<file path="config.mk">
export PLATFORM = ihp-sg13g2
export DESIGN_NAME = ahb_burst_master_flat
export DESIGN_NICKNAME = d
export VERILOG_FILES = /design/src/rtl/ahb_burst_master_if.sv /design/src/rtl/ahb_burst_master.sv /design/src/flat_wrapper.sv
export SDC_FILE = /design/constraint.sdc
export NUM_CORES = 1
export LEC_CHECK = 0
export BUFFER_PORTS_ARGS = -buffer_cell sg13g2_buf_2
export CELL_PAD_IN_SITES_DETAIL_PLACEMENT = 2
export CELL_PAD_IN_SITES_GLOBAL_PLACEMENT = 2
export CORE_AREA = 20 20 201 204
export DETAILED_ROUTE_END_ITERATION = 16
export DIE_AREA = 0 0 221 224
export PLACE_DENSITY_LB_ADDON = 0.15
export SLEW_MARGIN = 20
export SYNTH_ARGS = -nofsm -noshare
export SYNTH_HDL_FRONTEND = slang
export SYNTH_SLANG_ARGS = --single-unit
</file>
<file path="constraint.sdc">
create_clock -name HCLK -period 1.9 [get_ports HCLK]
set_clock_uncertainty 0.15 [all_clocks]
set_input_delay 0.285 -clock HCLK [delete_from_list [all_inputs] [get_ports HCLK]]
set_output_delay 0.285 -clock HCLK [all_outputs]
set_load 0.05 [all_outputs]
</file>
<file path="src/rtl/ahb_burst_master_if.sv">
// ahb_burst_master_if: local command/stream side plus AHB-Lite initiator bus of ahb_burst_master
//   master modport: the initiator (drives cmd_ready, wr_ready, rd_*, done, err, HADDR..HWDATA)
//   slave modport : local logic plus the bus fabric (drives cmd_*, wr_valid, wr_data, HREADY, HRESP, HRDATA)
interface ahb_burst_master_if #(parameter int LEN_W = 5);
   logic             cmd_valid;
   logic             cmd_ready;
   logic             cmd_write;
   logic [31:0]      cmd_addr;
   logic [LEN_W-1:0] cmd_len;
   logic             wr_valid;
   logic             wr_ready;
   logic [31:0]      wr_data;
   logic             rd_valid;
   logic [31:0]      rd_data;
   logic             done;
   logic             err;
   logic [31:0]      HADDR;
   logic [1:0]       HTRANS;
   logic             HWRITE;
   logic [2:0]       HSIZE;
   logic [2:0]       HBURST;
   logic [31:0]      HWDATA;
   logic             HREADY;
   logic [1:0]       HRESP;
   logic [31:0]      HRDATA;
   modport master (
      input  cmd_valid, cmd_write, cmd_addr, cmd_len, wr_valid, wr_data, HREADY, HRESP, HRDATA,
      output cmd_ready, wr_ready, rd_valid, rd_data, done, err, HADDR, HTRANS, HWRITE, HSIZE, HBURST, HWDATA
   );
   modport slave (
      output cmd_valid, cmd_write, cmd_addr, cmd_len, wr_valid, wr_data, HREADY, HRESP, HRDATA,
      input  cmd_ready, wr_ready, rd_valid, rd_data, done, err, HADDR, HTRANS, HWRITE, HSIZE, HBURST, HWDATA
   );
endinterface

</file>
<file path="src/rtl/ahb_burst_master.sv">
// ahb_burst_master: AHB-Lite initiator turning one command into a SINGLE or INCR/INCRn word burst
//   HCLK, HRESETn : bus clock, asynchronous active-low reset
//   bus (master)  : cmd_* command handshake, wr_* write stream, rd_* read stream, done/err status,
//                   AHB-Lite HADDR/HTRANS/HWRITE/HSIZE/HBURST/HWDATA out, HREADY/HRESP/HRDATA in
//   AHB_MST_BSWAP_EN : when defined, write and read words are byte-reversed between local side and bus
module ahb_burst_master #(
   parameter int MAX_BEATS = 16,
   parameter int LEN_W     = 5
) (
   input logic                HCLK,
   input logic                HRESETn,
   ahb_burst_master_if.master bus
);
   localparam logic [1:0] T_IDLE = 2'b00, T_BUSY = 2'b01, T_NONSEQ = 2'b10, T_SEQ = 2'b11;
   typedef enum logic [2:0] {S_IDLE, S_ADDR, S_BURST, S_LAST, S_ERR, S_DONE} state_t;
   state_t           r_state, w_nxt;
   logic [31:0]      r_addr;
   logic [LEN_W-1:0] r_left;
   logic             r_write;
   logic [2:0]       r_burst;
   logic             r_dph;
   logic [31:0]      r_hwdata;
   logic             r_rd_valid;
   logic [31:0]      r_rd_data;
   logic             r_err;
   logic [LEN_W-1:0] w_len;
   logic             w_cross;
   logic [2:0]       w_burst;
   logic             w_accept;
   logic             w_bad;
   logic             w_err1;
   logic             w_issue;
   logic             w_acc;
   logic             w_rd;
   logic             w_fail;
   logic             w_unused;
   function automatic logic [31:0] f_lane(input logic [31:0] d);
`ifdef AHB_MST_BSWAP_EN
      return {d[7:0], d[15:8], d[23:16], d[31:24]};
`else
      return d;
`endif
   endfunction
   assign w_unused = &{1'b0, bus.cmd_addr[1:0]};
   assign w_len = (bus.cmd_len == '0) ? LEN_W'(1) :
                  (bus.cmd_len > LEN_W'(MAX_BEATS)) ? LEN_W'(MAX_BEATS) : bus.cmd_len;
   // Last word index past 255 means the burst runs over a 1 KB page.
   assign w_cross = ({2'b00, bus.cmd_addr[9:2]} + 10'(w_len)) > 10'd256;
   assign w_burst = (w_len == LEN_W'(1)) ? 3'b000 :
                    w_cross ? 3'b001 :
                    (w_len == LEN_W'(4)) ? 3'b011 :
                    (w_len == LEN_W'(8)) ? 3'b101 :
                    (w_len == LEN_W'(16)) ? 3'b111 : 3'b001;
   assign w_accept = (r_state == S_IDLE) && bus.cmd_valid;
   // ERROR on the outstanding data phase cancels whatever address is being presented.
   assign w_bad   = r_dph && (bus.HRESP == 2'b01);
   assign w_err1  = w_bad && !bus.HREADY;
   assign w_issue = (r_state == S_ADDR || r_state == S_BURST) && (!r_write || bus.wr_valid) && !w_bad;
   assign w_acc   = w_issue && bus.HREADY;
   assign w_rd    = r_dph && bus.HREADY && (bus.HRESP == 2'b00) && !r_write;
   always_ff @(posedge HCLK or negedge HRESETn)
      if (!HRESETn) r_state <= S_IDLE;
      else r_state <= w_nxt;
   always_comb begin
      w_nxt  = r_state;
      w_fail = 1'b0;
      case (r_state)
         S_IDLE: w_nxt = bus.cmd_valid ? S_ADDR : S_IDLE;
         S_ADDR, S_BURST, S_LAST:
            if (w_bad) begin
               w_nxt  = bus.HREADY ? S_DONE : S_ERR;
               w_fail = bus.HREADY;
            end else if (r_state == S_LAST)
               w_nxt = bus.HREADY ? S_DONE : S_LAST;
            else if (w_acc)
               w_nxt = (r_left == LEN_W'(1)) ? S_LAST : S_BURST;
         S_ERR: begin
            w_nxt  = bus.HREADY ? S_DONE : S_ERR;
            w_fail = bus.HREADY;
         end
         default: w_nxt = S_IDLE;
      endcase
   end
   always_comb begin
      // A beat landing on a 1 KB page start restarts the burst with NONSEQ; never BUSY into it.
      bus.HTRANS    = w_issue ? ((r_state == S_ADDR || r_addr[9:0] == 10'd0) ? T_NONSEQ : T_SEQ) :
                      (r_state == S_BURST && !w_bad && r_addr[9:0] != 10'd0) ? T_BUSY : T_IDLE;
      bus.wr_ready  = w_acc && r_write;
      bus.cmd_ready = r_state == S_IDLE;
      bus.done      = r_state == S_DONE;
      bus.err       = (r_state == S_DONE) && r_err;
      bus.rd_valid  = r_rd_valid;
      bus.rd_data   = r_rd_data;
      bus.HADDR     = r_addr;
      bus.HWRITE    = r_write;
      bus.HSIZE     = 3'b010;
      bus.HBURST    = r_burst;
      bus.HWDATA    = r_hwdata;
   end
   always_ff @(posedge HCLK or negedge HRESETn) begin
      if (!HRESETn) begin
         r_addr     <= '0;
         r_left     <= '0;
         r_write    <= 1'b0;
         r_burst    <= 3'b000;
         r_dph      <= 1'b0;
         r_hwdata   <= '0;
         r_rd_valid <= 1'b0;
         r_rd_data  <= '0;
         r_err      <= 1'b0;
      end else begin
         if (w_accept) begin
            r_addr  <= {bus.cmd_addr[31:2], 2'b00};
            r_left  <= w_len;
            r_write <= bus.cmd_write;
            r_burst <= w_burst;
            r_err   <= 1'b0;
         end else if (w_acc) begin
            r_addr <= r_addr + 32'd4;
            r_left <= r_left - LEN_W'(1);
         end
         if (w_fail) r_err <= 1'b1;
         if (bus.HREADY) r_dph <= w_acc;
         if (w_acc && r_write) r_hwdata <= f_lane(bus.wr_data);
         r_rd_valid <= w_rd;
         if (w_rd) r_rd_data <= f_lane(bus.HRDATA);
      end
   end
endmodule

</file>
<file path="src/flat_wrapper.sv">
// flat-port wrapper written by rule: the top's interface ports become plain ports
module ahb_burst_master_flat 
#(
   parameter int MAX_BEATS = 16,
   parameter int LEN_W     = 5
)
  (HCLK, HRESETn, bus_cmd_valid, bus_cmd_write, bus_cmd_addr, bus_cmd_len, bus_wr_valid, bus_wr_data, bus_HREADY, bus_HRESP, bus_HRDATA, bus_cmd_ready, bus_wr_ready, bus_rd_valid, bus_rd_data, bus_done, bus_err, bus_HADDR, bus_HTRANS, bus_HWRITE, bus_HSIZE, bus_HBURST, bus_HWDATA);
  ahb_burst_master_if #(.LEN_W(LEN_W)) bus_i ();
  input logic HCLK;
  input logic HRESETn;
  input wire logic [$bits(bus_i.cmd_valid)-1:0] bus_cmd_valid;
  input wire logic [$bits(bus_i.cmd_write)-1:0] bus_cmd_write;
  input wire logic [$bits(bus_i.cmd_addr)-1:0] bus_cmd_addr;
  input wire logic [$bits(bus_i.cmd_len)-1:0] bus_cmd_len;
  input wire logic [$bits(bus_i.wr_valid)-1:0] bus_wr_valid;
  input wire logic [$bits(bus_i.wr_data)-1:0] bus_wr_data;
  input wire logic [$bits(bus_i.HREADY)-1:0] bus_HREADY;
  input wire logic [$bits(bus_i.HRESP)-1:0] bus_HRESP;
  input wire logic [$bits(bus_i.HRDATA)-1:0] bus_HRDATA;
  output wire logic [$bits(bus_i.cmd_ready)-1:0] bus_cmd_ready;
  output wire logic [$bits(bus_i.wr_ready)-1:0] bus_wr_ready;
  output wire logic [$bits(bus_i.rd_valid)-1:0] bus_rd_valid;
  output wire logic [$bits(bus_i.rd_data)-1:0] bus_rd_data;
  output wire logic [$bits(bus_i.done)-1:0] bus_done;
  output wire logic [$bits(bus_i.err)-1:0] bus_err;
  output wire logic [$bits(bus_i.HADDR)-1:0] bus_HADDR;
  output wire logic [$bits(bus_i.HTRANS)-1:0] bus_HTRANS;
  output wire logic [$bits(bus_i.HWRITE)-1:0] bus_HWRITE;
  output wire logic [$bits(bus_i.HSIZE)-1:0] bus_HSIZE;
  output wire logic [$bits(bus_i.HBURST)-1:0] bus_HBURST;
  output wire logic [$bits(bus_i.HWDATA)-1:0] bus_HWDATA;
  assign bus_i.cmd_valid = bus_cmd_valid;
  assign bus_i.cmd_write = bus_cmd_write;
  assign bus_i.cmd_addr = bus_cmd_addr;
  assign bus_i.cmd_len = bus_cmd_len;
  assign bus_i.wr_valid = bus_wr_valid;
  assign bus_i.wr_data = bus_wr_data;
  assign bus_i.HREADY = bus_HREADY;
  assign bus_i.HRESP = bus_HRESP;
  assign bus_i.HRDATA = bus_HRDATA;
  assign bus_cmd_ready = bus_i.cmd_ready;
  assign bus_wr_ready = bus_i.wr_ready;
  assign bus_rd_valid = bus_i.rd_valid;
  assign bus_rd_data = bus_i.rd_data;
  assign bus_done = bus_i.done;
  assign bus_err = bus_i.err;
  assign bus_HADDR = bus_i.HADDR;
  assign bus_HTRANS = bus_i.HTRANS;
  assign bus_HWRITE = bus_i.HWRITE;
  assign bus_HSIZE = bus_i.HSIZE;
  assign bus_HBURST = bus_i.HBURST;
  assign bus_HWDATA = bus_i.HWDATA;
  ahb_burst_master #(.MAX_BEATS(MAX_BEATS), .LEN_W(LEN_W)) u_core (.HCLK(HCLK), .HRESETn(HRESETn), .bus(bus_i));
endmodule
</file>
<file path="ihp-sg13g2_excerpts/config.mk">
# Excerpt of ihp-sg13g2/config.mk
# The design's config.mk overrides what is set with ?=.
export DONT_USE_CELLS += \
sg13g2_lgcp_1 \
sg13g2_sighold \
sg13g2_slgcp_1 \
sg13g2_dfrbp_2
export IO_PLACER_V ?= Metal2
export IO_PLACER_H ?= Metal3
export MIN_ROUTING_LAYER    ?= Metal2
export MAX_ROUTING_LAYER    ?= Metal5
</file>
<file path="ihp-sg13g2_excerpts/tech.lef">
# Excerpt of ihp-sg13g2/lef/sg13g2_tech.lef
LAYER Metal2
  TYPE ROUTING ;
  DIRECTION VERTICAL ;
  PITCH 0.48 ;
  WIDTH 0.20 ;
END Metal2
LAYER Metal3
  TYPE ROUTING ;
  DIRECTION HORIZONTAL ;
  PITCH 0.42 ;
  WIDTH 0.20 ;
END Metal3
LAYER Metal4
  TYPE ROUTING ;
  DIRECTION VERTICAL ;
  PITCH 0.48 ;
  WIDTH 0.20 ;
END Metal4
LAYER Metal5
  TYPE ROUTING ;
  DIRECTION HORIZONTAL ;
  PITCH 0.42 ;
  WIDTH 0.20 ;
END Metal5
# Excerpt of ihp-sg13g2/lef/sg13g2_stdcell.lef
SITE CoreSite
  CLASS CORE ;
  SIZE 0.48 BY 3.78 ;
END CoreSite
</file>
<file path="ihp-sg13g2_excerpts/setRC.tcl">
# Excerpt of ihp-sg13g2/setRC.tcl
# Resistance in kohm and capacitance in pF, per um of wire. Final timing uses extracted values instead.
set_layer_rc -layer Metal2 -resistance 2.53519E-03 -capacitance 1.69121E-04
set_layer_rc -layer Metal3 -resistance 1.54329E-03 -capacitance 1.82832E-04
set_layer_rc -layer Metal4 -resistance 6.31424E-04 -capacitance 1.66454E-04
set_layer_rc -layer Metal5 -resistance 6.84051E-04 -capacitance 8.57431E-05
set_wire_rc -signal -resistance 2.07259E-03 -capacitance 1.73072E-04
set_wire_rc -clock -resistance 2.48603E-03 -capacitance 1.44812E-04
</file>
<file path="ihp-sg13g2_excerpts/cells.lib">
/* An excerpt, not the whole library; the values are those that the flow read. It holds, for a
   selection of cell families, the type with the most instances after synthesis (run 1). It also
   covers part of the worst setup path after layout (run 1). Some of that path's arcs have their
   delay table, with only the index points near the path's slews and loads. Of an arc's conditions,
   only those that set its delay on the path are kept. Further tables are examples, with their first
   few index points only. Everything else is left out. */
/* ihp-sg13g2/lib/sg13g2_stdcell_typ_1p20V_25C.lib */
library (sg13g2_stdcell_typ_1p20V_25C) {
  delay_model : table_lookup;
  capacitive_load_unit (1,pf);
  leakage_power_unit : "1pW";
  time_unit : "1ns";
  voltage_unit : "1V";
  nom_temperature : 25;
  nom_voltage : 1.2;
  operating_conditions (sg13g2_stdcell_typ_1p20V_25C) {
    process : 1;
    temperature : 25;
    voltage : 1.2;
  }
  lu_table_template (TIMING_DELAY_7x7ds1) {
    variable_1 : input_net_transition;
    variable_2 : total_output_net_capacitance;
  }
  power_lut_template (passive_POWER_7x1ds1) {
    variable_1 : input_transition_time;
  }
  cell (sg13g2_buf_1) {
    area : 7.2576;
    cell_leakage_power : 110.317;
    pin (X) {
      direction : "output";
      function : "A";
    }
    pin (A) {
      direction : "input";
      capacitance : 0.00226339;
    }
  }
  cell (sg13g2_buf_2) {
    area : 9.072;
    pin (X) {
      direction : "output";
      function : "A";
      timing () {
        related_pin : "A";
        timing_sense : positive_unate;
        timing_type : combinational;
        cell_rise (TIMING_DELAY_7x7ds1) {
          index_1 ("0.0186, 0.0966, 0.174");
          index_2 ("0.0468, 0.078, 0.1296");
          values ( \
            "0.126202, 0.169967, 0.241918", \
            "0.164723, 0.20844, 0.280341", \
            "0.190429, 0.234213, 0.306203" \
          );
        }
      }
    }
    pin (A) {
      direction : "input";
      capacitance : 0.00261926;
    }
  }
  cell (sg13g2_dfrbpq_1) {
    area : 48.9888;
    cell_leakage_power : 510.516;
    pin (Q) {
      direction : "output";
      function : "IQ";
    }
    pin (CLK) {
      direction : "input";
      capacitance : 0.00276968;
      internal_power () {
        rise_power (passive_POWER_7x1ds1) {
          index_1 ("0.0186, 0.0966, 0.174");
          values ( \
            "0.0110468, 0.0106605, 0.0106869" \
          );
        }
      }
    }
    pin (D) {
      direction : "input";
      capacitance : 0.00141962;
    }
    pin (RESET_B) {
      direction : "input";
      capacitance : 0.00508666;
    }
    ff (IQ,IQN) {
      clear : "RESET_B'";
      clocked_on : "CLK";
      next_state : "D";
    }
  }
  cell (sg13g2_dfrbpq_2) {
    area : 50.8032;
    pin (Q) {
      direction : "output";
      function : "IQ";
      timing () {
        related_pin : "CLK";
        timing_sense : non_unate;
        timing_type : rising_edge;
        cell_rise (TIMING_DELAY_7x7ds1) {
          index_1 ("0.0186, 0.0966");
          index_2 ("0.001, 0.0468");
          values ( \
            "0.167479, 0.239245", \
            "0.205028, 0.276785" \
          );
        }
      }
    }
    pin (CLK) {
      direction : "input";
      capacitance : 0.00277906;
    }
    pin (D) {
      direction : "input";
      capacitance : 0.00142328;
    }
    pin (RESET_B) {
      direction : "input";
      capacitance : 0.00513072;
    }
    ff (IQ,IQN) {
      clear : "RESET_B'";
      clocked_on : "CLK";
      next_state : "D";
    }
  }
  cell (sg13g2_inv_1) {
    area : 5.4432;
    pin (Y) {
      direction : "output";
      function : "!(A)";
      timing () {
        related_pin : "A";
        timing_sense : negative_unate;
        timing_type : combinational;
        cell_rise (TIMING_DELAY_7x7ds1) {
          index_1 ("0.0186, 0.0966, 0.174");
          index_2 ("0.001, 0.0234, 0.039");
          values ( \
            "0.0205647, 0.0848969, 0.128137", \
            "0.0398334, 0.127379, 0.172342", \
            "0.0494593, 0.16103, 0.211237" \
          );
        }
      }
    }
    pin (A) {
      direction : "input";
      capacitance : 0.00286745;
    }
  }
  cell (sg13g2_mux2_1) {
    area : 18.144;
    cell_leakage_power : 246.339;
    pin (X) {
      direction : "output";
      function : "(!S*A0)+(S*A1)";
    }
    pin (A0) {
      direction : "input";
      capacitance : 0.00278055;
    }
    pin (A1) {
      direction : "input";
      capacitance : 0.00288461;
    }
    pin (S) {
      direction : "input";
      capacitance : 0.00505031;
    }
  }
  cell (sg13g2_nand2_1) {
    area : 7.2576;
    cell_leakage_power : 81.2456;
    pin (Y) {
      direction : "output";
      function : "!(A*B)";
    }
    pin (A) {
      direction : "input";
      capacitance : 0.00288593;
    }
    pin (B) {
      direction : "input";
      capacitance : 0.00297812;
    }
  }
  cell (sg13g2_nand4_1) {
    area : 10.8864;
    pin (Y) {
      direction : "output";
      function : "!(A*B*C*D)";
      timing () {
        related_pin : "D";
        timing_sense : negative_unate;
        timing_type : combinational;
        cell_fall (TIMING_DELAY_7x7ds1) {
          index_1 ("0.0186, 0.0966, 0.174");
          index_2 ("0.001, 0.0234");
          values ( \
            "0.0829563, 0.26089", \
            "0.108794, 0.289985", \
            "0.1265, 0.313436" \
          );
        }
      }
    }
    pin (A) {
      direction : "input";
      capacitance : 0.00287103;
    }
    pin (B) {
      direction : "input";
      capacitance : 0.00301034;
    }
    pin (C) {
      direction : "input";
      capacitance : 0.00302907;
    }
    pin (D) {
      direction : "input";
      capacitance : 0.00299934;
    }
  }
  cell (sg13g2_nor2_2) {
    area : 10.8864;
    pin (Y) {
      direction : "output";
      function : "!(A+B)";
      timing () {
        related_pin : "B";
        timing_sense : negative_unate;
        timing_type : combinational;
        cell_rise (TIMING_DELAY_7x7ds1) {
          index_1 ("0.0966, 0.174");
          index_2 ("0.001, 0.0234");
          values ( \
            "0.0515849, 0.133242", \
            "0.062146, 0.161613" \
          );
        }
      }
    }
    pin (A) {
      direction : "input";
      capacitance : 0.00580332;
    }
    pin (B) {
      direction : "input";
      capacitance : 0.00560432;
    }
  }
  cell (sg13g2_o21ai_1) {
    area : 9.072;
    cell_leakage_power : 126.64;
    pin (Y) {
      direction : "output";
      function : "!((A1+A2)*B1)";
    }
    pin (A1) {
      direction : "input";
      capacitance : 0.00337155;
    }
    pin (A2) {
      direction : "input";
      capacitance : 0.0033406;
    }
    pin (B1) {
      direction : "input";
      capacitance : 0.00320963;
    }
  }
  cell (sg13g2_xor2_1) {
    area : 14.5152;
    pin (X) {
      direction : "output";
      function : "(A^B)";
      timing () {
        related_pin : "B";
        timing_sense : positive_unate;
        timing_type : combinational;
        when : "!A";
        cell_rise (TIMING_DELAY_7x7ds1) {
          index_1 ("0.0186, 0.0966, 0.174");
          index_2 ("0.001, 0.0234");
          values ( \
            "0.0748588, 0.203347", \
            "0.106176, 0.236836", \
            "0.127468, 0.258204" \
          );
        }
      }
    }
    pin (A) {
      direction : "input";
      capacitance : 0.00574527;
    }
    pin (B) {
      direction : "input";
      capacitance : 0.00513561;
    }
  }
}
</file>
Word level (Yosys, flattened, before mapping)
Index checks and enable logic that the tools add are counted.
Word-level totals
  register bits: 111
  input port bits: 109
  output and inout port bits: 110
  logic and storage cells: 78
Operators by class
  muxes and demuxes: 26
  reduce and logical (&&, ||, !) cells: 25
  add/sub/neg operators: 3
  order comparisons: 2
  equal/unequal tests: 12
Operators by type and width (count)
  $mux 32: 2
  $add 32x3->32 const B: 1
  $mux 3: 9
  $mux 5: 4
  $logic_and 1x1->1: 12
  $eq 5x1->1 const B: 2
  $gt 10x9->1 const B: 1
  $logic_not 10->1: 1
  $reduce_bool 10->1: 1
  $add 8x5->9: 1
  $pmux 3 s3: 1
  $mux 1: 8
  $eq 3x2->1 const B: 2
  $eq 3x3->1 const B: 2
  $eq 5x3->1 const B: 1
  $eq 5x4->1 const B: 1
  $eq 5x5->1 const B: 1
  $gt 5x5->1 const B: 1
  $logic_not 5->1: 1
  $sub 5x1->5 const B: 1
  $ne 4x1->1 const B: 1
  $reduce_bool 2->1: 2
  $eq 3x1->1 const B: 1
  $logic_not 3->1: 1
  7 further kinds: 10

Longest topological paths before layout
Gate-level depths: netlist (run 1).
  depth in word-level cells: 9
  gate-level depth with buffers: 10
  gate-level depth less buffers: 7

Worst setup path before layout (run 1)
OpenSTA, ideal clock, no wires.
  path type: register to register
  from: register u_core.r_addr[3], in the netlist u_core.bus.HADDR[3]
  to: register u_core.r_addr[31], in the netlist u_core.bus.HADDR[31]
  path buffers: 0
  arrival: 1.409 ns
  cell stages (with the launch flop): 7
  library setup time: 0.133 ns
  setup slack: 0.208 ns
  data required time: 1.617 ns
  period minus slack after synthesis: 1.692 ns
  cells stage by stage: dfrbpq_1 -> and4_1 -> nand4_1 -> nor4_2 -> and4_2 -> a21o_1 -> nand4_1
On the way
  word-level cells in the longest chain between the ends: 3
RTL lines
  start: declaration: RTL line ahb_burst_master.sv:17  | logic [31:0] r_addr;
  start signal: assignment: RTL line ahb_burst_master.sv:113  | r_addr <= {bus.cmd_addr[31:2], 2'b00};
  start signal: assignment: RTL line ahb_burst_master.sv:119  | r_addr <= r_addr + 32'd4;
  $add 32x3->32: RTL line ahb_burst_master.sv:119
  $mux 32: RTL line ahb_burst_master.sv:118  | end else if (w_acc) begin
  $mux 32: RTL line ahb_burst_master.sv:112  | if (w_accept) begin
Every way passes these cells. The select of a mux whose other input is x is not followed.
A chain may end at the register's enable or synchronous reset.

Worst setup path in the final report (run 1)
  from: register u_core.r_state[0]
  to: output port bus_wr_ready
On the way
  word-level cells in the longest chain between the ends: 6
  elaborated cells on any way between the ends: 7
  classes of those cells: 2 x eq/ne; 5 x reduce/logical
RTL lines
  start: declaration: RTL line ahb_burst_master.sv:16  | state_t r_state, w_nxt;
  start signal: assignment: RTL line ahb_burst_master.sv:63  | else r_state <= w_nxt;
  $eq 3x1->1 / $eq 3x2->1 (equally long branches): RTL line ahb_burst_master.sv:58  | assign w_issue = (r_state == S_ADDR || r_state == S_BURST) && (!r_write || bus.wr_valid) && !w_bad;
  $logic_or 1x1->1 (*): RTL line ahb_burst_master.sv:58
  $logic_and 1x1->1 (*) (2 in a row): RTL line ahb_burst_master.sv:58
  $logic_and 1x1->1 (*): RTL line ahb_burst_master.sv:59  | assign w_acc = w_issue && bus.HREADY;
  $logic_and 1x1->1 (*): RTL line ahb_burst_master.sv:88  | bus.wr_ready = w_acc && r_write;
  end: declaration: RTL line flat_wrapper.sv:21  | output wire logic [$bits(bus_i.wr_ready)-1:0] bus_wr_ready;
Mark *: on every way between the ends. The rest lies on a longest branch, timed or not.

Use of the excerpt's cells after synthesis (run 1)
Instances and area
  dfrbpq_1: count 109, area of all instances 5339.8 um^2
  mux2_1: count 67, area of all instances 1215.6 um^2
  nand2_1: count 43, area of all instances 312.1 um^2
  o21ai_1: count 29, area of all instances 263.1 um^2
  buf_1: count 26, area of all instances 188.7 um^2
  inv_1: count 25, area of all instances 136.1 um^2
  nand4_1: count 8, area of all instances 87.1 um^2
  buf_2: count 7, area of all instances 63.5 um^2
  xor2_1: count 5, area of all instances 72.6 um^2
  nor2_2: count 1, area of all instances 10.9 um^2
  types not in the excerpt (25): count 178, area of all instances 1924.7 um^2
  all cells: count 498, area of all instances 9614.1 um^2

Worst setup path after layout (run 1), arc by arc
Loads are pin plus wire capacitance. Wire resistance can move a delay away from a plain table lookup.
Launch
  path type: register to output
  clock arrival at the launching flip-flop: 0.2940 ns
Arcs
  dfrbpq_2: pins CLK->Q, edge in and out rise->rise, wire delay to the input 0.0000 ns, input transition 0.0312 ns, load 0.0345 pF, arc delay 0.2259 ns, output arrival 0.5198 ns
  xor2_1: pins B->X, edge in and out rise->rise, wire delay to the input 0.0001 ns, input transition 0.0804 ns, load 0.0046 pF, arc delay 0.1208 ns, output arrival 0.6408 ns
  nand4_1: pins D->Y, edge in and out rise->fall, wire delay to the input 0.0000 ns, input transition 0.0674 ns, load 0.0031 pF, arc delay 0.1162 ns, output arrival 0.7570 ns
  buf_1: pins A->X, edge in and out fall->fall, wire delay to the input 0.0000 ns, input transition 0.0781 ns, load 0.0298 pF, arc delay 0.1480 ns, output arrival 0.9050 ns
  nor2_2: pins B->Y, edge in and out fall->rise, wire delay to the input 0.0002 ns, input transition 0.0983 ns, load 0.0111 pF, arc delay 0.0888 ns, output arrival 0.9941 ns
  nand2_2: pins B->Y, edge in and out rise->fall, wire delay to the input 0.0001 ns, input transition 0.0746 ns, load 0.0309 pF, arc delay 0.1212 ns, output arrival 1.1155 ns
  inv_1: pins A->Y, edge in and out fall->rise, wire delay to the input 0.0011 ns, input transition 0.1130 ns, load 0.0037 pF, arc delay 0.0529 ns, output arrival 1.1695 ns
  buf_2: pins A->X, edge in and out rise->rise, wire delay to the input 0.0000 ns, input transition 0.0406 ns, load 0.0554 pF, arc delay 0.1484 ns, output arrival 1.3179 ns
End of the path
  arrival: 1.3190 ns
  data required time: 1.4650 ns
  setup slack: 0.1460 ns

==> insert_results.sql, run 1 <==
INSERT INTO impl_metrics (metric_group, metric, value, unit) VALUES
('pwr', 'p_per_area', '847', 'nW/um^2'),
('global_routing', 'grt.total_usage', '7.46', '%'),
('pwr', 'total_leakage_power', '1250', 'nW'),
('worst_setup_path', 'critical_path.endpoint', 'bus_wr_ready', ''),
('pwr', 'switching_power_share_of_the_total', '35.5', '%'),
('yosys', 'yosys.cell_types.count', '35', ''),
('yosys', 'number_of_instances_in_the_synthesized_netlist', '498', ''),
('yosys', 'netlist_area', '9610', 'sq um'),
('routing', 'drt_iter0_markers', '196', ''),
('place', 'finalWeightedCongestion', '0.523', ''),
('place', 'placed_cells', '738', ''),
('timing', 'final_min_period_over_clock_period', '92.3', '%'),
('yosys', 'yosysWarningCount', '1', ''),
('hold_path', 'min-delay-path-class', 'input pin to flop', ''),
('cells_and_area', 'layout_cell_share_with_drive_strength_beyond_1', '30.3', '%'),
('status', 'failed_checks', 'max-fanout violations', ''),
('worst_setup_path', 'critical_path.reg2reg.startpoint', 'u_core.bus.HADDR[5]', ''),
('timing', 'worst_slew_margin_rel', '87.0', '%'),
('die', 'initial_core_util', '30.0', '%'),
('status', 'run_status', 'finished with violations', ''),
('cells_and_area', 'area.growth.synth_to_final', '39.0', '%'),
('routing', 'via_per_inst', '5.84', ''),
('worst_setup_path', 'worst_setup_path_startpoint', 'u_core.r_state[0]', ''),
('yosys', 'synth_sequential_area_ratio', '55.5', '%'),
('timing', 'rsz0062_at_grt', 'false', ''),
('die', 'die_h', '224', 'microns'),
('pwr', 'pwr-share-comb', '38.2', '%'),
('pwr', 'vdd_drop_max', '25.6', 'mV'),
('timing', 'hold_slack', '0.0181', 'ns'),
('job', 'max_cap_violations', '0', ''),
('clock_tree', 'numClockSinks', '109', ''),
('pwr', 'cellInternalPower', '7.30', 'mW'),
('place', 'detailedPlacementHpwl', '22800', 'microns'),
('yosys', 'synthMostInstantiatedCell', 'sg13g2_dfrbpq_1', ''),
('yosys', 'count_of_state_elements_after_synthesis', '109', ''),
('clock_tree', 'clock_tree.buffer_depth', '2', ''),
('routing', 'drt-wirelength-per-cell', '35.5', 'microns'),
('yosys', 'synth_largest_area_cell', 'sg13g2_dfrbpq_1', ''),
('routing', 'dr_pass1_iterations', '4', ''),
('worst_setup_path', 'worst_setup_path_start_kind', 'flop', ''),
('global_routing', 'grt_overflow_total', '0', ''),
('pwr', 'power.net_switching', '4.02', 'mW'),
('worst_setup_path', 'crit-reg2reg-capture', 'u_core.bus.HADDR[29]', ''),
('clock_tree', 'htreeDepth', '4', ''),
('timing', 'drv_fanout', '1', ''),
('die', 'core', '32100', 'sq um'),
('worst_setup_path', 'r2r_setup_slack', '0.21', 'ns'),
('timing', 'finalHoldViolCount', '0', ''),
('clock_tree', 'clockRootBuffer', 'sg13g2_buf_8', ''),
('worst_setup_path', 'reg2regPathDepth', '7', ''),
('clock_tree', 'later_pin_clock_latency_in_the_skew_report', '0.31', 'ns'),
('routing', 'routed_wl', '28800', 'microns'),
('yosys', 'yosys-top-cells-count', 'sg13g2_dfrbpq_1, sg13g2_mux2_1, sg13g2_nand2_1', ''),
('cells_and_area', 'final_nets', '920', ''),
('yosys', 'synth_top_area_share', '55.5', '%'),
('routing', 'drc', '0', ''),
('clock_tree', 'numCtsBuffers', '17', ''),
('timing', 'maximum_clock_frequency', '0.570', 'GHz'),
('timing', 'report.final.slew_viol_count', '0', ''),
('global_routing', 'grt_start_max_net_pins', '17', ''),
('yosys', 'synth.avg_cell_area', '19.3', 'sq um'),
('timing', 'time_the_final_worst_path_needs_with_i_o_delays_and_setup', '1.75', 'ns'),
('yosys', 'synth_flop_cell', 'sg13g2_dfrbpq_1', ''),
('global_routing', 'grt_antenna_before_repair', '0', ''),
('pwr', 'totalPowerFinal', '11.3', 'mW'),
('timing', 'final_setup_vio_count', '0', ''),
('worst_setup_path', 'crit_path_end_kind', 'output pin', ''),
('worst_setup_path', 'crit_path_max_fanout', '7', ''),
('cells_and_area', 'post_layout_nonfiller_instances', '812', ''),
('die', 'io_pins', '219', ''),
('pwr', 'power.share.clock', '17.1', '%');
[worst min-delay path by stage]
stage / slack, ns / endpoint / from
floorplan: 0.13 / u_core.r_err / u_core.r_err
global placement: 0.13 / u_core.bus.HBURST[0] / u_core.bus.HBURST[0]
detailed placement: 0.14 / u_core.bus.HBURST[0] / u_core.bus.HBURST[0]
CTS: 0.0004 / u_core.bus.HWDATA[1] / bus_wr_data[1]
global route: 0.0006 / u_core.bus.HWDATA[1] / bus_wr_data[1]
finish: 0.02 / u_core.bus.HADDR[9] / bus_cmd_addr[9]
[final cells by class]
type | count | area [sq um] | area share (%)
clock buffers | 17 | 749 | 5.61
repair buffers | 326 | 3240 | 24.2
multi-input cells | 326 | 3840 | 28.7
flip-flops and latches | 109 | 5340 | 40.0
inverters | 26 | 143 | 1.07
clock inverters | 3 | 16.3 | 0.122
tie cells | 5 | 36.3 | 0.271
[sequential cells by signal (all words and copies together), names as in the netlist]
| register | count |
|---|---|
| u_core.bus.HWDATA | 32 |
| u_core.bus.rd_data | 32 |
| u_core.bus.HADDR | 30 |
| u_core.r_left | 5 |
| u_core.bus.HBURST | 3 |
| u_core.r_state | 3 |
| u_core.bus.HWRITE | 1 |
| u_core.bus.rd_valid | 1 |
| u_core.r_dph | 1 |
| u_core.r_err | 1 |
[routing by layer]
layer	vias up	wire length, microns	global-route usage, %
Metal1	2460	-	-
Metal3	26	12600	11.5
Metal4	5	102	0
Metal2	2251	16100	19.1
Metal5	-	72	0
[layout by cell type, fill, tap and decap left out, drive strengths merged, types with 15 or more instances in the layout]
| cell | count |
|---|---|
| buf | 293 |
| dfrbpq | 109 |
| dlygate4sd3 | 50 |
| inv | 29 |
| mux2 | 67 |
| nand2 | 43 |
| nand3 | 22 |
| nor2 | 18 |
| nor3 | 15 |
| o21ai | 29 |
| xnor2 | 15 |
[metrics by stage]
stage | cell area (sq um) | setup slack, ns
global placement | 11700 | 0.183
global route | 13400 | 0.0132
CTS | 12900 | 0.0176
detailed placement | 11700 | 0.158
floorplan | 9640 | 0.208
finish | 13400 | 0.146
[critical path: stages, from the launching register on]
cell             delay, ns
sg13g2_dfrbpq_2       0.23
sg13g2_xor2_1         0.12
sg13g2_nand4_1        0.12
sg13g2_buf_1          0.15
sg13g2_nor2_2         0.09
sg13g2_nand2_2        0.12
sg13g2_inv_1          0.05
sg13g2_buf_2          0.15
[power groups by stage]
stage	clock network (mW)	registers [mW]	logic, mW
finish	1.93	5.07	4.32
detailed placement	0	5.09	4.27
global route	2.07	5.18	4.61
CTS	1.98	5.08	4.32
floorplan	0	6.51	1.35
global placement	0	5.05	4.22
[what timing repair did]
item / 4_1_cts / 5_1_grt
resized for setup: 1 / 2
pin swaps: 0 / 0
setup buffers: 0 / 4
setup endpoints to repair: 1 / 2
hold buffers: 24 / 26
endpoints found under the hold margin: 24 / 26
[cell families after synthesis]
group,after synthesis,synth area share (%)
and+or+nand+nor,169,16.6
xor gates and xnor gates,20,3.02
other,2,0.151
muxes,67,12.6
buffers and inverters,61,4.42
AOI/OAI and AO/OA,70,7.68
DFF,109,55.5
No activity file was read; power rests on OpenSTA's default activity.
==> inputs of run 2 (changes only) <==
CORE_AREA = 17 17 198 201   (was 20 20 201 204)
DIE_AREA = 0 0 215 218   (was 0 0 221 224)
PLACE_DENSITY = 0.73   (was default)
PLACE_DENSITY_LB_ADDON = default   (was 0.15)
==> insert_results.sql, run 2 (same netlist as run 1, synthesis figures left out) <==
INSERT INTO impl_metrics (metric_group, metric, value, unit) VALUES
('clock_tree', 'clock_tree.buffer_depth', '2', ''),
('clock_tree', 'numCtsBuffers', '17', ''),
('pwr', 'total_leakage_power', '1310', 'nW'),
('routing', 'ant_nets', '0', ''),
('timing', 'worst_slew_margin_rel', '88.4', '%'),
('die', 'row_count', '48', ''),
('pwr', 'p_per_area', '873', 'nW/um^2'),
('clock_tree', 'htreeDepth', '4', ''),
('timing', 'rsz0062_at_grt', 'false', ''),
('timing', 'final.setup.tns', '0', 'ns'),
('global_routing', 'grt.total_usage', '7.73', '%'),
('clock_tree', 'clock_tree_from_tritoncts', 'built', ''),
('cells_and_area', 'most-common-layout-cells', 'sg13g2_buf_2, sg13g2_dfrbpq_1, sg13g2_mux2_1, sg13g2_buf_1, sg13g2_nand2_1', ''),
('worst_setup_path', 'r2r_setup_slack', '0.16', 'ns'),
('timing', 'final_min_period_over_clock_period', '91.8', '%'),
('place', 'port_buffer_cells', '211', ''),
('timing', 'finalHoldViolCount', '0', ''),
('job', 'max_cap_violations', '0', ''),
('cells_and_area', 'layout_commonest_cell', 'sg13g2_buf_2', ''),
('global_routing', 'grt_antenna_before_repair', '0', ''),
('worst_setup_path', 'worstPathCellList', 'nand4_1, or4_1, nor4_2, and4_2, a21o_1, nand4_1', ''),
('place', 'detailedPlacementHpwl', '22700', 'microns'),
('routing', 'routed_wl', '28400', 'microns'),
('timing', 'drv_fanout', '1', ''),
('worst_setup_path', 'critPathKind', 'flop to flop', ''),
('worst_setup_path', 'crit_path_end_kind', 'flop', ''),
('hold_path', 'timing.hold.worst_endpoint', 'u_core.bus.HADDR[18]', ''),
('worst_setup_path', 'crit_path_max_fanout', '4', ''),
('routing', 'drt-wirelength-per-cell', '35.9', 'microns'),
('routing', 'drc', '0', ''),
('routing', 'dr_pass1_iterations', '4', ''),
('global_routing', 'via_count_of_the_first_global_routing_pass', '5231', ''),
('clock_tree', 'numClockSinks', '109', ''),
('worst_setup_path', 'worst_setup_path_start_kind', 'flop', ''),
('worst_setup_path', 'crit-reg2reg-capture', 'u_core.bus.HADDR[31]', ''),
('global_routing', 'grt_overflow_total', '0', ''),
('status', 'run_status', 'finished with violations', ''),
('timing', 'maximum_clock_frequency', '0.574', 'GHz'),
('global_routing', 'grt_start_max_net_pins', '17', ''),
('worst_setup_path', 'critPathSlowestCell', 'sg13g2_or4_1', ''),
('timing', 'time_the_final_worst_path_needs_with_i_o_delays_and_setup', '1.74', 'ns'),
('hold_path', 'hold-path-cell-count', '3', ''),
('die', 'io_pins', '219', ''),
('worst_setup_path', 'reg2regPathDepth', '6', ''),
('die', 'initial_core_util', '29.4', '%'),
('status', 'failed_checks', 'max-fanout violations', ''),
('worst_setup_path', 'worst-endpoint-required', '1.91', 'ns'),
('cells_and_area', 'layout_cell_share_with_drive_strength_beyond_1', '30.6', '%'),
('die', 'core', '32700', 'sq um'),
('worst_setup_path', 'critical_path.reg2reg.startpoint', 'u_core.bus.HADDR[20]', ''),
('global_routing', 'grt_pass1_wl', '41000', 'microns'),
('cells_and_area', 'final_nets', '898', ''),
('pwr', 'vdd_drop_max', '17.1', 'mV'),
('place', 'finalWeightedCongestion', '0.509', ''),
('timing', 'final_setup_vio_count', '0', ''),
('die', 'tap-cell-count', '0', ''),
('cells_and_area', 'finish.instance_area', '13000', 'sq um'),
('cells_and_area', 'layout.core_utilization', '39.7', '%'),
('die', 'dieWidth', '215', 'microns'),
('timing', 'hold_slack', '0.0185', 'ns'),
('worst_setup_path', 'arrival', '1.75', 'ns'),
('routing', 'routed-via-count', '4792', ''),
('clock_tree', 'later_pin_clock_latency_in_the_skew_report', '0.30', 'ns'),
('hold_path', 'min-delay-path-class', 'input pin to flop', ''),
('timing', 'worst_slew_pin_slew', '0.291', 'ns'),
('cells_and_area', 'antennaDiodeCount', '0', ''),
('die', 'die_h', '218', 'microns'),
('routing', 'via_per_inst', '6.07', ''),
('clock_tree', 'clk_pin_slew', '0.03', 'ns'),
('routing', 'drt_iter0_markers', '214', ''),
('worst_setup_path', 'critical-path-max-stage-delay', '0.33', 'ns'),
('place', 'detailed_place.area', '11800', 'sq um'),
('die', 'die_area', '46900', 'sq um'),
('cells_and_area', 'num-fill-cells', '2156', ''),
('timing', 'report.final.slew_viol_count', '0', ''),
('clock_tree', 'clockRootBuffer', 'sg13g2_buf_8', ''),
('worst_setup_path', 'critical_path_s_most_frequent_cell', 'sg13g2_nand4_1', ''),
('cells_and_area', 'area.growth.synth_to_final', '35.1', '%'),
('hold_path', 'timing.hold.worst.start', 'bus_cmd_addr[18]', '');
-- run 2: cell types whose count changed in the layout (fill, tap and decap cells not counted), sizes merged --
| cell | previous run | this run |
|---|---|---|
| buf | 293 | 297 |
| dlygate4sd3 | 50 | 24 |
-- run 2: final cells by class --
cell class                 instances  area, sq um  share of cell area [%]
clock buffer                      17          749                    5.77
timing repair buffer             304         2860                    22.0
multi-input combinational        326         3850                    29.6
inverter                          26          143                    1.10
clock inverter                     3         16.3                   0.126
sequential                       109         5340                    41.1
tie                                5         36.3                   0.279
-- run 2: how the worst max path moves through the flow --
| stage | from | to | slack (ns) |
|---|---|---|---|
| 4_1_cts | u_core.bus.HADDR[4] | u_core.bus.HADDR[31] | 0.1 |
| 6_report | u_core.bus.HADDR[20] | u_core.bus.HADDR[31] | 0.16 |
| 3_3_place_gp | bus_HRESP[1] | u_core.bus.HADDR[29] | 0.1 |
| 2_1_floorplan | u_core.bus.HADDR[3] | u_core.bus.HADDR[31] | 0.21 |
| 5_1_grt | u_core.r_dph | bus_wr_ready | 0.005 |
| 3_5_place_dp | bus_HRESP[1] | u_core.bus.HADDR[29] | 0.03 |
-- run 2: metal layers --
layer	part of all wire, %	vias up	track usage, %	routed length, microns
Metal5	0	-	0	0
Metal4	0.89	0	0	252
Metal3	46	55	12.3	12900
Metal2	54	2319	19.2	15200
Metal1	-	2418	-	-
-- run 2: timing repair --
action / 4_1_cts / 5_1_grt
hold buffers: 13 / 11
setup buffers: 0 / 1
gates resized for setup: 0 / 2
endpoints found under the hold margin: 13 / 11
endpoints found under the setup margin: 0 / 3
-- run 2: power breakdown --
group | switching [mW] | internal [mW] | total, mW
Clock | 0.673 | 1.27 | 1.94
Sequential | 0.503 | 4.57 | 5.07
Combinational | 2.88 | 1.44 | 4.32
-- run 2: through the flow --
stage | total power [mW] | setup slack (ns) | cells
after floorplan | 7.86 | 0.208 | 501
after global placement | 9.24 | 0.0981 | 745
after detailed placement | 9.40 | 0.0321 | 745
after CTS | 11.4 | 0.0966 | 778
after global routing | 11.8 | 0.00458 | 790
final | 11.3 | 0.157 | 790
-- run 2: critical path: cells and delay by family (launching register included) --
kind,cells,cell delay [ns]
AND/OR/NAND/NOR,5,1.11
flip-flops,1,0.23
AO/OA/AOI/OAI,1,0.12
==> inputs of run 3 (changes only) <==
PLACE_DENSITY = default   (was 0.73)
PLACE_DENSITY_LB_ADDON = 0.05   (was default)
REMOVE_ABC_BUFFERS = 1   (was default)
==> insert_results.sql, run 3 (same netlist as run 1, synthesis figures left out) <==
INSERT INTO impl_metrics (metric_group, metric, value, unit) VALUES
('clock_tree', 'clockRootBuffer', 'sg13g2_buf_8', ''),
('routing', 'drt-wirelength-per-cell', '35.8', 'microns'),
('timing', 'worst_slew_pin_slew', '0.321', 'ns'),
('worst_setup_path', 'crit_path_max_fanout', '7', ''),
('cells_and_area', 'layout_commonest_cell', 'sg13g2_buf_2', ''),
('worst_setup_path', 'worst-endpoint-required', '1.46', 'ns'),
('worst_setup_path', 'cp_num_buf_inv', '3', ''),
('timing', 'maximum_clock_frequency', '0.581', 'GHz'),
('status', 'failed_checks', 'max-fanout violations', ''),
('global_routing', 'grt_overflow_total', '0', ''),
('clock_tree', 'numClockSinks', '109', ''),
('clock_tree', 'clock_tree_from_tritoncts', 'built', ''),
('global_routing', 'grt.total_usage', '7.79', '%'),
('die', 'core', '32700', 'sq um'),
('clock_tree', 'later_pin_clock_latency_in_the_skew_report', '0.31', 'ns'),
('routing', 'via_per_inst', '5.97', ''),
('cells_and_area', 'antennaDiodeCount', '0', ''),
('routing', 'ant_nets', '0', ''),
('clock_tree', 'numCtsBuffers', '17', ''),
('die', 'dieWidth', '215', 'microns'),
('worst_setup_path', 'critical-path-max-stage-delay', '0.22', 'ns'),
('cells_and_area', 'layout.core_utilization', '41.0', '%'),
('timing', 'drv_fanout', '1', ''),
('global_routing', 'via_count_of_the_first_global_routing_pass', '5419', ''),
('routing', 'routed-via-count', '4827', ''),
('clock_tree', 'clk_pin_slew', '0.03', 'ns'),
('die', 'tap-cell-count', '0', ''),
('timing', 'hold_slack', '0.00584', 'ns'),
('global_routing', 'grt_start_max_net_pins', '17', ''),
('place', 'dp_slack', '0.123', 'ns'),
('worst_setup_path', 'worst_setup_path_start_kind', 'flop', ''),
('hold_path', 'min-delay-path-class', 'input pin to flop', ''),
('routing', 'routed_wl', '29000', 'microns'),
('place', 'port_buffer_cells', '211', ''),
('clock_tree', 'htreeDepth', '4', ''),
('job', 'max_cap_violations', '0', ''),
('worst_setup_path', 'critPathKind', 'flop to output pin', ''),
('pwr', 'p_per_area', '845', 'nW/um^2'),
('place', 'placed_cells', '734', ''),
('timing', 'final_setup_vio_count', '0', ''),
('cells_and_area', 'layout_cell_share_with_drive_strength_beyond_1', '31.1', '%'),
('timing', 'rsz0062_at_grt', 'false', ''),
('pwr', 'vdd_drop_max', '11.2', 'mV'),
('worst_setup_path', 'crit_path_end_kind', 'output pin', ''),
('place', 'detailed_place.area', '11800', 'sq um'),
('global_routing', 'grt_pass1_wl', '41300', 'microns'),
('cells_and_area', 'post_layout_nonfiller_instances', '809', ''),
('clock_tree', 'post-cts-setup-buffers', '0', ''),
('worst_setup_path', 'critPathSlowestCell', 'sg13g2_dfrbpq_2', ''),
('cells_and_area', 'finish.instance_area', '13400', 'sq um'),
('timing', 'time_the_final_worst_path_needs_with_i_o_delays_and_setup', '1.72', 'ns'),
('die', 'die_h', '218', 'microns'),
('worst_setup_path', 'crit_family', 'buffers and inverters', ''),
('clock_tree', 'clock_tree.buffer_depth', '2', ''),
('status', 'run_status', 'finished with violations', ''),
('worst_setup_path', 'worstPathCellList', 'xor2_1, nand4_1, buf_2, nor2_2, nand2_1, inv_1, buf_4', ''),
('pwr', 'total_leakage_power', '1290', 'nW'),
('pwr', 'totalPowerFinal', '11.3', 'mW'),
('timing', 'worst_slew_margin_rel', '87.2', '%'),
('timing', 'post-route-worst-setup-slack', '0.180', 'ns'),
('die', 'io_pins', '219', ''),
('routing', 'drc', '0', ''),
('timing', 'final.setup.tns', '0', 'ns'),
('worst_setup_path', 'arrival', '1.28', 'ns'),
('cells_and_area', 'area.growth.synth_to_final', '39.7', '%'),
('place', 'detailedPlacementHpwl', '22200', 'microns'),
('die', 'initial_core_util', '29.4', '%'),
('routing', 'dr_pass1_iterations', '4', ''),
('timing', 'report.final.slew_viol_count', '0', ''),
('timing', 'final_min_period_over_clock_period', '90.5', '%'),
('cells_and_area', 'most-common-layout-cells', 'sg13g2_buf_2, sg13g2_dfrbpq_1, sg13g2_mux2_1, sg13g2_dlygate4sd3_1, sg13g2_nand2_1', ''),
('routing', 'drt_iter0_markers', '191', ''),
('global_routing', 'grt_antenna_before_repair', '0', ''),
('place', 'finalWeightedCongestion', '0.532', ''),
('die', 'row_count', '48', ''),
('timing', 'finalHoldViolCount', '0', ''),
('die', 'die_area', '46900', 'sq um'),
('cells_and_area', 'final_nets', '917', '');
## run 3: timing repair
item	4_1_cts	5_1_grt
endpoints found under the hold margin	38	17
resized for setup	0	4
setup endpoints to repair	0	2
hold buffers	38	17
## run 3: worst paths after layout
check	from	end	slack [ns]	depth (start not counted)
worst max-delay path	u_core.r_state[0]	bus_wr_ready	0.18	7
worst min-delay path	bus_cmd_addr[13]	u_core.bus.HADDR[13]	0.006	3
worst max register to register	u_core.bus.HADDR[20]	u_core.bus.HADDR[29]	0.20	7
worst min register to register	u_core.bus.HBURST[0]	u_core.bus.HBURST[0]	0.14	2
max in group asynchronous	HRESETn	u_core.bus.HWDATA[0]	1.04	3
min in group asynchronous	HRESETn	u_core.bus.HADDR[19]	0.19	2
## run 3: power by group
group / internal, mW / total [mW] / switching, mW
clock network: 1.27 / 1.95 / 0.681
registers: 4.57 / 5.07 / 0.500
logic: 1.47 / 4.33 / 2.86
## run 3: area by class of cell
type	instances	area, sq um
flip-flops and latches	109	5340
clock buffers	17	749
fillers	2103	19300
clock inverters	3	16.3
inverters	26	145
tie cells	5	36.3
multi-input cells	326	3840
repair buffers	323	3300
## run 3: tightest hold or removal path: cells and delay by family
| family | cells | cell delay (ns) |
|---|---|---|
| buffers and inverters | 1 | 0.06 |
| and+or+nand+nor | 1 | 0.03 |
| AOI/OAI and AO/OA | 1 | 0.04 |
## run 3: routing by layer
layer / vias to the layer above / wire (microns) / GRT usage [%]
Metal1: 2462 / - / -
Metal2: 2336 / 15300 / 18.5
Metal3: 29 / 13500 / 13.1
Metal4: 0 / 99 / 0
Metal5: - / 0 / 0
